File: config.mk
export PLATFORM = asap7
export DESIGN_NAME = toy_cpu_sequencer
export DESIGN_NICKNAME = d
export VERILOG_FILES = /design/src/rtl/toy_cpu_sequencer.sv
export SDC_FILE = /design/constraint.sdc
export NUM_CORES = 1
export LEC_CHECK = 0
export ABC_AREA = 1
export BUFFER_PORTS_ARGS = -buffer_cell BUFx3_ASAP7_75t_R
export CELL_PAD_IN_SITES_DETAIL_PLACEMENT = 1
export CELL_PAD_IN_SITES_GLOBAL_PLACEMENT = 1
export CORE_AREA = 1.2 1.2 19.3 19.5
export CORNER = BC
export CTS_CLUSTER_DIAMETER = 20
export DETAILED_ROUTE_END_ITERATION = 10
export DIE_AREA = 0 0 20.5 20.7
export PLACE_DENSITY_LB_ADDON = 0.2
export SETUP_SLACK_MARGIN = 5.0
export SLEW_MARGIN = 25
export SYNTH_ARGS = -nofsm -noshare
export SYNTH_HDL_FRONTEND = slang
export SYNTH_SLANG_ARGS = --single-unit
File: constraint.sdc
# times in ps, capacitances in fF
create_clock -name clk -period 350 [get_ports clk]
set_input_delay 70 -clock clk [delete_from_list [all_inputs] [get_ports clk]]
set_output_delay 70 -clock clk [all_outputs]
set_load 1 [all_outputs]
File: src/rtl/toy_cpu_sequencer.sv
// toy_cpu_sequencer: assembles 3-byte instructions into a FIFO and issues them to toy_cpu (run or single-step).
// Optional result capture is enabled by defining TOY_SEQ_CAPTURE_EN.
module toy_cpu_sequencer #(
  parameter int DEPTH = 4
) (
  input  logic                   clk,
  input  logic                   rst_n,
  input  logic [7:0]             i_in_byte,
  input  logic                   i_in_valid,
  output logic                   o_in_ready,
  input  logic                   i_run,
  input  logic                   i_step,
  input  logic                   i_flush,
  output logic                   o_op_valid,
  output logic [2:0]             o_opcode,
  output logic [2:0]             o_src_a,
  output logic [2:0]             o_src_b,
  output logic [2:0]             o_dest,
  output logic [7:0]             o_imm,
  input  logic [7:0]             i_cpu_out,
  output logic [7:0]             o_result,
  output logic                   o_result_valid,
  output logic [$clog2(DEPTH):0] o_level,
  output logic                   o_busy
);
  localparam int AW = $clog2(DEPTH);
  localparam logic [AW:0] FULL = (AW + 1)'(DEPTH);
  typedef enum logic [1:0] {B0, B1, B2} state_t;
  state_t r_state, w_state_nxt;
  logic [5:0] r_hi0, r_hi1;
  logic [19:0] r_mem [DEPTH];
  logic [19:0] r_fields;
  logic [AW-1:0] r_wptr, r_rptr;
  logic [AW:0] r_level;
  logic r_step_q, r_grant, r_op_valid;
  logic w_xfer, w_push, w_pop, w_rise, w_grant_nxt;
  always_comb begin
    w_state_nxt = r_state;
    o_in_ready = (r_state != B2) || (r_level < FULL);
    w_xfer = i_in_valid && o_in_ready;
    w_push = w_xfer && (r_state == B2) && !i_flush;
    w_rise = i_step && !r_step_q && !i_run;
    // A fresh step edge may pop on the same edge that would otherwise set the grant
    w_pop = (r_level != '0) && !i_flush && (i_run || r_grant || w_rise);
    if (i_flush) w_state_nxt = B0;
    else if (w_xfer) w_state_nxt = (r_state == B0) ? B1 : (r_state == B1) ? B2 : B0;
    w_grant_nxt = (i_flush || i_run || w_pop) ? 1'b0 : (r_grant || w_rise);
  end
  always_ff @(posedge clk or negedge rst_n) begin
    if (!rst_n) r_state <= B0;
    else r_state <= w_state_nxt;
  end
  always_ff @(posedge clk) begin
    if (w_push) r_mem[r_wptr] <= {r_hi0, r_hi1, i_in_byte};
  end
  always_ff @(posedge clk or negedge rst_n) begin
    if (!rst_n) begin
      r_hi0 <= '0;
      r_hi1 <= '0;
      r_fields <= '0;
      r_wptr <= '0;
      r_rptr <= '0;
      r_level <= '0;
      r_step_q <= 1'b0;
      r_grant <= 1'b0;
      r_op_valid <= 1'b0;
    end else begin
      if (w_xfer && r_state == B0) r_hi0 <= i_in_byte[7:2];
      if (w_xfer && r_state == B1) r_hi1 <= i_in_byte[7:2];
      r_step_q <= i_step;
      r_grant <= w_grant_nxt;
      r_op_valid <= w_pop;
      if (i_flush) begin
        r_wptr <= '0;
        r_rptr <= '0;
        r_level <= '0;
      end else begin
        if (w_push) r_wptr <= r_wptr + 1'b1;
        if (w_pop) begin
          r_rptr <= r_rptr + 1'b1;
          r_fields <= r_mem[r_rptr];
        end
        r_level <= r_level + {{AW{1'b0}}, w_push} - {{AW{1'b0}}, w_pop};
      end
    end
  end
  assign o_op_valid = r_op_valid;
  assign o_opcode = r_fields[19:17];
  assign o_dest = r_fields[16:14];
  assign o_src_a = r_fields[13:11];
  assign o_src_b = r_fields[10:8];
  assign o_imm = r_fields[7:0];
  assign o_level = r_level;
  assign o_busy = (r_level != '0) || r_op_valid || (r_state != B0);
`ifdef TOY_SEQ_CAPTURE_EN
  logic [7:0] r_result;
  logic r_result_valid;
  always_ff @(posedge clk or negedge rst_n) begin
    if (!rst_n) begin
      r_result <= '0;
      r_result_valid <= 1'b0;
    end else begin
      r_result_valid <= r_op_valid;
      if (r_op_valid) r_result <= i_cpu_out;
    end
  end
  assign o_result = r_result;
  assign o_result_valid = r_result_valid;
`else
  logic w_unused_cpu_out;
  assign w_unused_cpu_out = ^i_cpu_out;
  assign o_result = '0;
  assign o_result_valid = 1'b0;
`endif
endmodule

==> results of run 1 <==
-- registers in the layout, summed over array words and instances, names as in the netlist --
name        flops
r_mem          80
r_fields       20
r_hi0           6
r_hi1           6
o_level         3
r_rptr          2
r_state         2
r_wptr          2
o_op_valid      1
r_grant         1
r_step_q        1
-- worst max-delay path, delay by kind of cell, from the launching register on --
kind | cells | cell delay (ps)
flip-flops | 1 | 54
buffers and inverters | 2 | 22
AND/OR/NAND/NOR | 2 | 52
-- power by group through the flow --
stage	Clock, W	Combinational (W)	Sequential (W)
3_5_place_dp	0	0.000503	0.000766
3_3_place_gp	0	0.000498	0.000764
4_1_cts	0.000791	0.000504	0.000751
6_report	0.000781	0.000494	0.000750
2_1_floorplan	0	0.000396	0.000741
5_1_grt	0.000809	0.000526	0.000757
-- final cells by class --
class                      count  area (um2)
sequential                   124        40.0
tap                          134        3.91
fill                        1679         232
inverter                      66        2.95
clock buffer                  27        6.60
tie                           53        2.32
clock inverter                 5       0.306
timing repair buffer          49        4.29
multi-input combinational    350        33.8
-- Yosys cell counts --
| library cell | n | area (um2) |
|---|---|---|
| INVx3 | 1 | 0.0729 |
| DFFHQNx1 | 80 | 23.3 |
| BUFx6f | 5 | 0.729 |
| NAND2x1 | 50 | 4.37 |
| AOI21x1 | 8 | 0.933 |
| OR3x1 | 1 | 0.0875 |
| OR5x1 | 1 | 0.117 |
| AND2x2 | 3 | 0.262 |
| BUFx3 | 9 | 0.787 |
| INVx1 | 63 | 2.76 |
| TIELOx1 | 1 | 0.0437 |
| XNOR2x2 | 1 | 0.160 |
| AND3x2 | 1 | 0.102 |
| AO21x2 | 12 | 1.22 |
| AO21x1 | 134 | 11.7 |
| INVx2 | 2 | 0.117 |
| NOR2x2 | 2 | 0.292 |
| OA21x2 | 46 | 4.69 |
| AND3x4 | 1 | 0.204 |
| TIEHIx1 | 1 | 0.0437 |
| NAND2x2 | 3 | 0.437 |
| DFFASRHQNx1 | 44 | 16.7 |
| AND3x1 | 11 | 0.962 |
| NAND3x2 | 1 | 0.292 |
| BUFx2 | 35 | 2.55 |
| XOR2x2 | 1 | 0.160 |
| NAND3x1 | 2 | 0.321 |
| FAx1 | 1 | 0.204 |
| AO22x1 | 2 | 0.262 |
| OAI21x1 | 34 | 3.97 |
| NOR2x1 | 35 | 3.06 |
-- cell families (layout without fill, tap and decap cells) --
family | Yosys count | in the layout | share of synthesized area (%)
AO/OA/AOI/OAI | 236 | 236 | 28.2
flip-flops | 124 | 124 | 49.4
buffers and inverters | 115 | 147 | 8.66
AND/OR/NAND/NOR | 111 | 111 | 13.0
other | 2 | 53 | 0.108
XOR/XNOR | 2 | 2 | 0.396
adder cells (fa/ha/maj) | 1 | 1 | 0.252
-- how the worst max path moves through the flow --
stage,cells past startpoint,endpoint,startpoint,slack [ps]
5_1_grt,4,o_busy,o_level[2]$_DFF_PN0_,83
4_1_cts,4,o_busy,o_level[2]$_DFF_PN0_,88
3_5_place_dp,6,r_mem[1][2]$_DFFE_PP_,i_in_valid,87
2_1_floorplan,8,o_level[2]$_DFF_PN0_,i_step,126
3_3_place_gp,6,r_mem[1][5]$_DFFE_PP_,i_in_valid,88
6_report,4,o_busy,o_level[2]$_DFF_PN0_,90
-- metrics by stage --
step / instance area (um2) / utilization [%] / worst slack, ps / power (W)
finish: 94.2 / 28.9 / 89.8 / 0.00202
global route: 94.2 / 28.9 / 82.9 / 0.00209
CTS: 94.2 / 28.9 / 87.6 / 0.00205
detailed placement: 87.3 / 26.8 / 86.6 / 0.00127
global placement: 87.3 / 26.8 / 88.5 / 0.00126
floorplan: 83.2 / - / 126 / 0.00114
-- layer usage --
layer | up-vias | GRT usage, %
M1 | 2009 | -
M2 | 2920 | 11.8
M3 | 155 | 10.9
M4 | 37 | 1.52
M5 | 0 | 1.31
M6 | 0 | 0
M7 | - | 0
==> reports/qor.csv, run 1 <==
stage,metric,value,unit
drt,drt wl/cell,2.19,um
layout,Post-Layout Cell Count,808,
sta,Final Slew Violations,0,
layout,Area Growth Syn to Fin,16.4,%
cts,cts repair resizes,0,
cts,later-pin clock latency in the skew report,62,ps
sta,Achievable Freq,3840,MHz
worst_setup_path,"slowest stage delay, CP",54,ps
drt,antenna-violating nets left,0,
layout,most frequent cells in the layout,"AO21x1, DFFHQNx1, INVx1",
job,total of max-cap violations,0,
drt,Top Metal Used,M5,
sta,hold_ws,6.64,ps
drt,M4 routed WL,77,um
cts,CTS sink count,124,
placement,hpwl dp,1130,um
synth,Synth Cell Area,80.9,um2
layout,"commonest non-fill, non-tap cell in the layout",AO21x1,
min_path,Hold Crit Class,input pin to flip-flop,
cts,cts hold-fix bufs,0,
pwr,pwr dens,21500,nW/um2
worst_setup_path,crit path cell chain,AND2x2 > INVx1 > OR5x1 > BUFx3,
synth,Syn Area/Cell,0.137,um2
cts,post-CTS setup buffer count,0,
drt,Residual DRC,0,
die,Starting Density,24.8,%
worst_setup_path,Slowest cell on crit path,DFFASRHQNx1,
worst_setup_path,CP arrival,190,ps
pwr,clock power share,38.6,%
pwr,share of power burned in combinational logic,24.4,%
pwr,Flop pwr share,37.0,%
drt,final wirelength,1770,um
sta,number of hold violations in the final report,0,
min_path,Worst Hold Path Cells,1,
drt,vias after detailed routing,5121,
die,die area,424,um2
worst_setup_path,FF-to-FF End,r_mem[2][4]$_DFFE_PP_,
sta,Worst slew margin,50.1,%
sta,Final Cycle Share,74.3,%
pwr,internal power,0.00148,W
sta,fin crit period,260,ps
die,row count,67,
die,Core ar.,326,um2
sta,RSZ-0062 raised after global routing,no,
cts,H-tree depth,4,
synth,Synth Register Bits,124,
worst_setup_path,Setup CP Type,flip-flop to output port,
cts,register clock-pin slew on the reported worst setup and hold paths,12,ps
global_routing,grt ovf,0,
synth,count of different cell masters after synthesis,31,
placement,placed instance count,776,
pwr,Pleak,54.3,nW
worst_setup_path,Worst Reg-to-Reg Cells,6,
drt,Iter 0 DRT Violations,92,
global_routing,global-route wire length before repair,2760,um
worst_setup_path,CP Max Fanout,3,
sta,setup TNS,0,ps
die,Die W,20.5,um
pwr,Peak supply drop,4420,uV
sta,Least-Margin Pin Slew,160,ps
outcome,status,completed,
layout,Final #Nets,684,
worst_setup_path,Required @ worst endpoint,280,ps
cts,CTS tree,built,
sta,Worst Skew,3.98,ps
cts,clock buffer depth,2,
pwr,switch share,26.9,%
drt,M3 routed WL,885,um
synth,Mapped Cells,591,
cts,Num CTS Buffers,17,
global_routing,overall routing resource usage,5.26,%
layout,fraction of layout cells with a size suffix above 1,22.7,%
sta,final setup fails,0,
drt,vias per inst,6.34,
die,die span in y,20.7,um
min_path,hold worst-path end,r_step_q$_DFF_PN0_,
worst_setup_path,Worst Setup End Kind,output port,
layout,antenna cells,0,
die,num ports,57,
drt,First-pass DRT Iterations,4,
placement,IO Port Bufs,39,
synth,Ys Warns,1,
worst_setup_path,Startpoint Class,flip-flop,
pwr,net switching power,0.000544,W
synth,"Seq/Total Area, Yosys",49.4,%
global_routing,vias in the first global route,5162,
placement,Placer Congestion,0.537,
worst_setup_path,flop2flop setup slack,102,ps
min_path,Worst Min Path Start,i_step,
drt,WL M2,772,um
worst_setup_path,worst r2r src,r_state[0]$_DFFE_PN0P_,
global_routing,largest net degree at the start of global routing,45,
cts,CTS root buf,BUFx4,
Power figures use the tool's default switching activity.
==> run 2, diff against run 1 <==
- clock period: 350 -> 270 ps (I/O delays scaled with it)
==> run 2 against run 1 <==
Effect of this change: clock power up 5.4%; final area about the same; core utilization about the same; clock skew up 4.6 ps; clock-buffer cell count down 7; cell count up 1.1%; critical path depth unchanged; global-route usage about the same; die area unchanged.
==> reports/qor.csv, run 2 (same netlist as run 1, synthesis figures left out) <==
stage,metric,value,unit
sta,Achievable Freq,4050,MHz
worst_setup_path,"slowest stage delay, CP",53,ps
die,Starting Density,24.8,%
drt,M3 routed WL,869,um
sta,number of hold violations in the final report,0,
placement,IO Port Bufs,39,
global_routing,vias in the first global route,5228,
layout,"commonest non-fill, non-tap cell in the layout",AO21x1,
cts,CTS sink count,124,
layout,Multi-input gate area,33.8,um2
worst_setup_path,Worst Reg-to-Reg Cells,8,
cts,H-tree depth,4,
sta,fin crit period,247,ps
die,num ports,57,
cts,CTS tree,built,
die,die area,424,um2
drt,WL M2,798,um
sta,Least-Margin Pin Slew,125,ps
sta,Worst Skew,8.63,ps
layout,largest registers,"r_mem: 80 flops, r_fields: 20 flops",
layout,antenna cells,0,
outcome,status,completed,
global_routing,global-route wire length before repair,2790,um
layout,FF+latch area,40.0,um2
sta,final setup fails,0,
drt,Residual DRC,0,
drt,Iter 0 DRT Violations,103,
worst_setup_path,Required @ worst endpoint,216,ps
drt,vias per inst,6.37,
sta,RSZ-0062 raised after global routing,no,
sta,setup TNS,0,ps
worst_setup_path,CP Max Fanout,3,
sta,Final Slew Violations,0,
worst_setup_path,Setup CP Type,flip-flop to output port,
layout,Final #Nets,693,
cts,CTS root buf,BUFx4,
die,die span in y,20.7,um
layout,Area Growth Syn to Fin,16.3,%
global_routing,grt ovf,0,
layout,fraction of layout cells with a size suffix above 1,24.0,%
cts,Num CTS Buffers,17,
worst_setup_path,crit path cell chain,AND2x2 > INVx1 > OR5x1 > BUFx3,
drt,vias after detailed routing,5203,
drt,final wirelength,1780,um
drt,drt wl/cell,2.18,um
placement,Placer Congestion,0.549,
cts,clock buffer depth,2,
worst_setup_path,Worst Setup End Kind,output port,
worst_setup_path,CP arrival,193,ps
worst_setup_path,Startpoint Class,flip-flop,
worst_setup_path,Critical Path Stages,4,
job,total of max-cap violations,0,
layout,Biggest register,r_mem,
pwr,pwr dens,25800,nW/um2
layout,max reg flops,80,
worst_setup_path,Slowest cell on crit path,DFFASRHQNx1,
global_routing,overall routing resource usage,5.30,%
layout,most frequent cells in the layout,"AO21x1, DFFHQNx1, INVx1",
worst_setup_path,CP top delay family,flip-flops,
placement,hpwl dp,1190,um
cts,later-pin clock latency in the skew report,66,ps
cts,register clock-pin slew on the reported worst setup and hold paths,12,ps
die,Die W,20.5,um
pwr,total power,0.00243,W
worst_setup_path,CP Buf/Inv Count,2,
drt,First-pass DRT Iterations,3,
min_path,Hold Crit Class,input pin to flip-flop,
pwr,Pleak,54.4,nW
global_routing,largest net degree at the start of global routing,45,
drt,antenna-violating nets left,0,
pwr,Peak supply drop,5370,uV
sta,Final Cycle Share,91.5,%
min_path,Worst Hold Path Cells,2,
drt,M4 routed WL,82,um
die,row count,67,
layout,Fill cells,1700,
sta,Worst slew margin,61.1,%
die,Core ar.,326,um2
## run 2: cell types whose count changed in the layout (fill, tap and decap cells not counted), sizes merged
cell,delta
INV,+5
BUF,+2
CKINVDC,+2
## run 2: path summary, 6_finish.rpt
check / from / end / slack (ps)
max: o_level[2]$_DFF_PN0_ / o_busy / 23
min: i_step / r_step_q$_DFF_PN0_ / 4
max reg2reg: r_state[0]$_DFFE_PN0P_ / r_mem[1][8]$_DFFE_PP_ / 48
min reg2reg: r_mem[3][9]$_DFFE_PP_ / r_mem[3][9]$_DFFE_PP_ / 36
max in group asynchronous: rst_n / r_hi1[4]$_DFFE_PN0P_ / 232
min in group asynchronous: rst_n / r_fields[0]$_DFFE_PN0P_ / 6
## run 2: final cells by class
| type | count | share of cell area, % |
|---|---|---|
| Tie cell | 53 | 2.46 |
| Tap cell | 134 | 4.15 |
| Sequential cell | 124 | 42.5 |
| Clock buffer | 20 | 4.48 |
| Timing Repair Buffer | 58 | 5.62 |
| Inverter | 66 | 3.13 |
| Clock inverter | 12 | 1.73 |
| Multi-Input combinational cell | 350 | 35.9 |
## run 2: stage by stage
| step | util, % | cells | area [um2] | hold WS, ps | worst slack [ps] |
|---|---|---|---|---|---|
| global placement | 27.0 | 784 | 88.2 | 35.1 | 49.6 |
| CTS | 28.9 | 817 | 94.2 | 1.15 | 23.9 |
| global route | 28.9 | 817 | 94.2 | 1.09 | 15.2 |
| floorplan | - | 642 | 83.2 | 34.4 | 58.5 |
| detailed placement | 27.0 | 784 | 88.2 | 35.8 | 48.6 |
| finish | 28.9 | 817 | 94.2 | 4.03 | 22.9 |
## run 2: power breakdown
group | switching [W] | internal, W
registers | 0.000110 | 0.000860
logic | 0.000290 | 0.000348
clock network | 0.000348 | 0.000475
total | 0.000748 | 0.00168
## run 2: worst reg2reg max path, stage by stage (launching register included)
cell,delay (ps)
DFFASRHQNx1,48
INVx3,12
NOR2x2,13
NAND3x2,17
NOR2x2,26
NAND2x2,34
BUFx6f,28
NOR2x1,15
AO21x2,19
## run 2: per-layer routing
metal  track usage (%)  share of wire, %  vias up
M1                   -                 -     2027
M2                12.2                45     2999
M3                10.7                49      146
M4                1.63               4.6       31
M5                1.15               1.5        0
M6                   0                 0        0
M7                   0                 0        -
## run 2: what timing repair did
| action | in CTS | in global routing |
|---|---|---|
| setup endpoints to repair | 0 | 0 |
| endpoints found under the hold margin | 1 | 0 |
| hold buffers | 1 | 0 |
| resized for setup | 0 | 0 |
| setup buffers | 0 | 0 |
==> run 3, diff against run 2 <==
- HOLD_SLACK_MARGIN: not set -> 12.0
==> run 3 against run 2 <==
Effect of this change: clock power is essentially flat; global-route usage barely moved; clock-buffer cell count unchanged; largest power group unchanged; power up 0.13%; critical endpoint unchanged; die area did not move; critical path depth is the same; clock skew barely moved; setup slack worse by 0.35 ps; core utilization up 0.27 points; combinational power increased by 0.6%.
==> reports/qor.csv, run 3 (same netlist as run 1, synthesis figures left out) <==
stage,metric,value,unit
outcome,status,completed,
sta,Achievable Freq,4040,MHz
cts,register clock-pin slew on the reported worst setup and hold paths,12,ps
die,die area,424,um2
worst_setup_path,Worst Reg-to-Reg Cells,8,
min_path,Worst Min Path Start,i_in_valid,
die,num ports,57,
cts,clock buffer depth,2,
worst_setup_path,Slowest cell on crit path,DFFASRHQNx1,
die,die span in y,20.7,um
min_path,Hold Crit Class,input pin to flip-flop,
sta,hold_ws,14.5,ps
drt,antenna-violating nets left,0,
pwr,Peak supply drop,5370,uV
worst_setup_path,FF-to-FF End,r_mem[1][8]$_DFFE_PP_,
placement,Placer Congestion,0.549,
worst_setup_path,CP arrival,193,ps
die,Die W,20.5,um
die,Starting Density,24.8,%
global_routing,vias in the first global route,5277,
die,Core ar.,326,um2
layout,Finished Cell Area,95.0,um2
min_path,hold worst-path end,r_state[1]$_DFFE_PN0P_,
global_routing,grt ovf,0,
worst_setup_path,Startpoint Class,flip-flop,
placement,IO Port Bufs,39,
layout,most frequent cells in the layout,"AO21x1, DFFHQNx1, INVx1",
min_path,Worst Hold Path Cells,3,
worst_setup_path,Setup CP Type,flip-flop to output port,
sta,final setup fails,0,
global_routing,overall routing resource usage,5.30,%
placement,hpwl dp,1190,um
die,row count,67,
layout,max reg flops,80,
sta,Least-Margin Pin Slew,124,ps
layout,"commonest non-fill, non-tap cell in the layout",AO21x1,
drt,Residual DRC,0,
layout,Util after Layout,29.1,%
worst_setup_path,worst r2r src,r_state[0]$_DFFE_PN0P_,
sta,Final Cycle Share,91.6,%
cts,later-pin clock latency in the skew report,66,ps
layout,largest registers,"r_mem: 80 flops, r_fields: 20 flops",
job,total of max-cap violations,0,
layout,Fill cells,1708,
cts,cts repair resizes,0,
cts,post-CTS setup buffer count,0,
global_routing,global-route wire length before repair,2790,um
layout,antenna cells,0,
worst_setup_path,CP Max Fanout,3,
worst_setup_path,flop2flop setup slack,47,ps
sta,number of hold violations in the final report,0,
layout,fraction of layout cells with a size suffix above 1,25.3,%
drt,vias per inst,6.33,
layout,Final #Nets,705,
layout,Post-Layout Cell Count,829,
worst_setup_path,CP top delay family,flip-flops,
cts,cts hold-fix bufs,12,
sta,fin crit period,247,ps
cts,CTS root buf,BUFx4,
sta,setup TNS,0,ps
layout,Biggest register,r_mem,
cts,CTS tree,built,
pwr,pwr dens,25600,nW/um2
drt,vias after detailed routing,5249,
placement,placed instance count,784,
sta,Worst Skew,8.68,ps
cts,CTS sink count,124,
worst_setup_path,Required @ worst endpoint,216,ps
drt,First-pass DRT Iterations,3,
worst_setup_path,crit path cell chain,AND2x2 > INVx1 > OR5x1 > BUFx3,
layout,Area Growth Syn to Fin,17.4,%
sta,Worst slew margin,61.2,%
worst_setup_path,Worst Setup End Kind,output port,
sta,Final Slew Violations,0,
placement,Post-Place Cell Area,88.2,um2
cts,Num CTS Buffers,17,
sta,RSZ-0062 raised after global routing,no,
worst_setup_path,CP Buf/Inv Count,2,
drt,drt wl/cell,2.15,um
drt,final wirelength,1780,um
drt,Iter 0 DRT Violations,88,
cts,H-tree depth,4,
pwr,Pleak,54.9,nW
worst_setup_path,"slowest stage delay, CP",53,ps
global_routing,largest net degree at the start of global routing,45,
==> run 3: how the worst max path moves through the flow <==
| stage | start | cells after the start | slack, ps | end |
|---|---|---|---|---|
| 2_1_floorplan | o_level[2]$_DFF_PN0_ | 8 | 58 | o_level[2]$_DFF_PN0_ |
| 3_3_place_gp | i_flush | 7 | 50 | r_mem[2][0]$_DFFE_PP_ |
| 3_5_place_dp | i_flush | 7 | 49 | r_mem[2][1]$_DFFE_PP_ |
| 4_1_cts | o_level[2]$_DFF_PN0_ | 4 | 24 | o_busy |
| 5_1_grt | o_level[2]$_DFF_PN0_ | 4 | 15 | o_busy |
| 6_report | o_level[2]$_DFF_PN0_ | 4 | 23 | o_busy |
==> run 3: tightest hold or removal path, delay by kind of cell <==
family | cells | cell delay [ps]
buffers and inverters | 1 | 13
AOI/OAI and AO/OA | 2 | 24
==> run 3: layout make-up <==
class | instances | area (um2) | area share, %
flip-flops and latches | 124 | 40.0 | 42.1
multi-input cells | 350 | 33.8 | 35.6
repair buffers | 70 | 6.17 | 6.49
clock buffers | 20 | 4.21 | 4.43
well taps | 134 | 3.91 | 4.11
inverters | 66 | 2.95 | 3.10
tie cells | 53 | 2.32 | 2.44
clock inverters | 12 | 1.63 | 1.72
==> run 3: metrics by stage <==
stage                     power [W]  worst slack, ps
final                       0.00243             22.6
after global routing        0.00252             15.2
after CTS                   0.00246             23.9
after detailed placement    0.00164             48.6
after global placement      0.00164             49.6
after floorplan             0.00147             58.5
==> run 3: power by group <==
group	total [W]	internal [W]	switching, W
Clock	0.000822	0.000475	0.000347
Sequential	0.000970	0.000860	0.000110
Combinational	0.000642	0.000350	0.000291
Total	0.00243	0.00169	0.000748
==> run 3: metal layers <==
| metal | global-route usage, % | routed length, um | vias up |
|---|---|---|---|
| M7 | 0 | 0 | - |
| M4 | 1.66 | 90 | 31 |
| M3 | 10.8 | 870 | 147 |
| M2 | 12.2 | 794 | 3020 |
| M5 | 1.15 | 27 | 0 |
| M6 | 0 | 0 | 0 |
| M1 | - | - | 2051 |
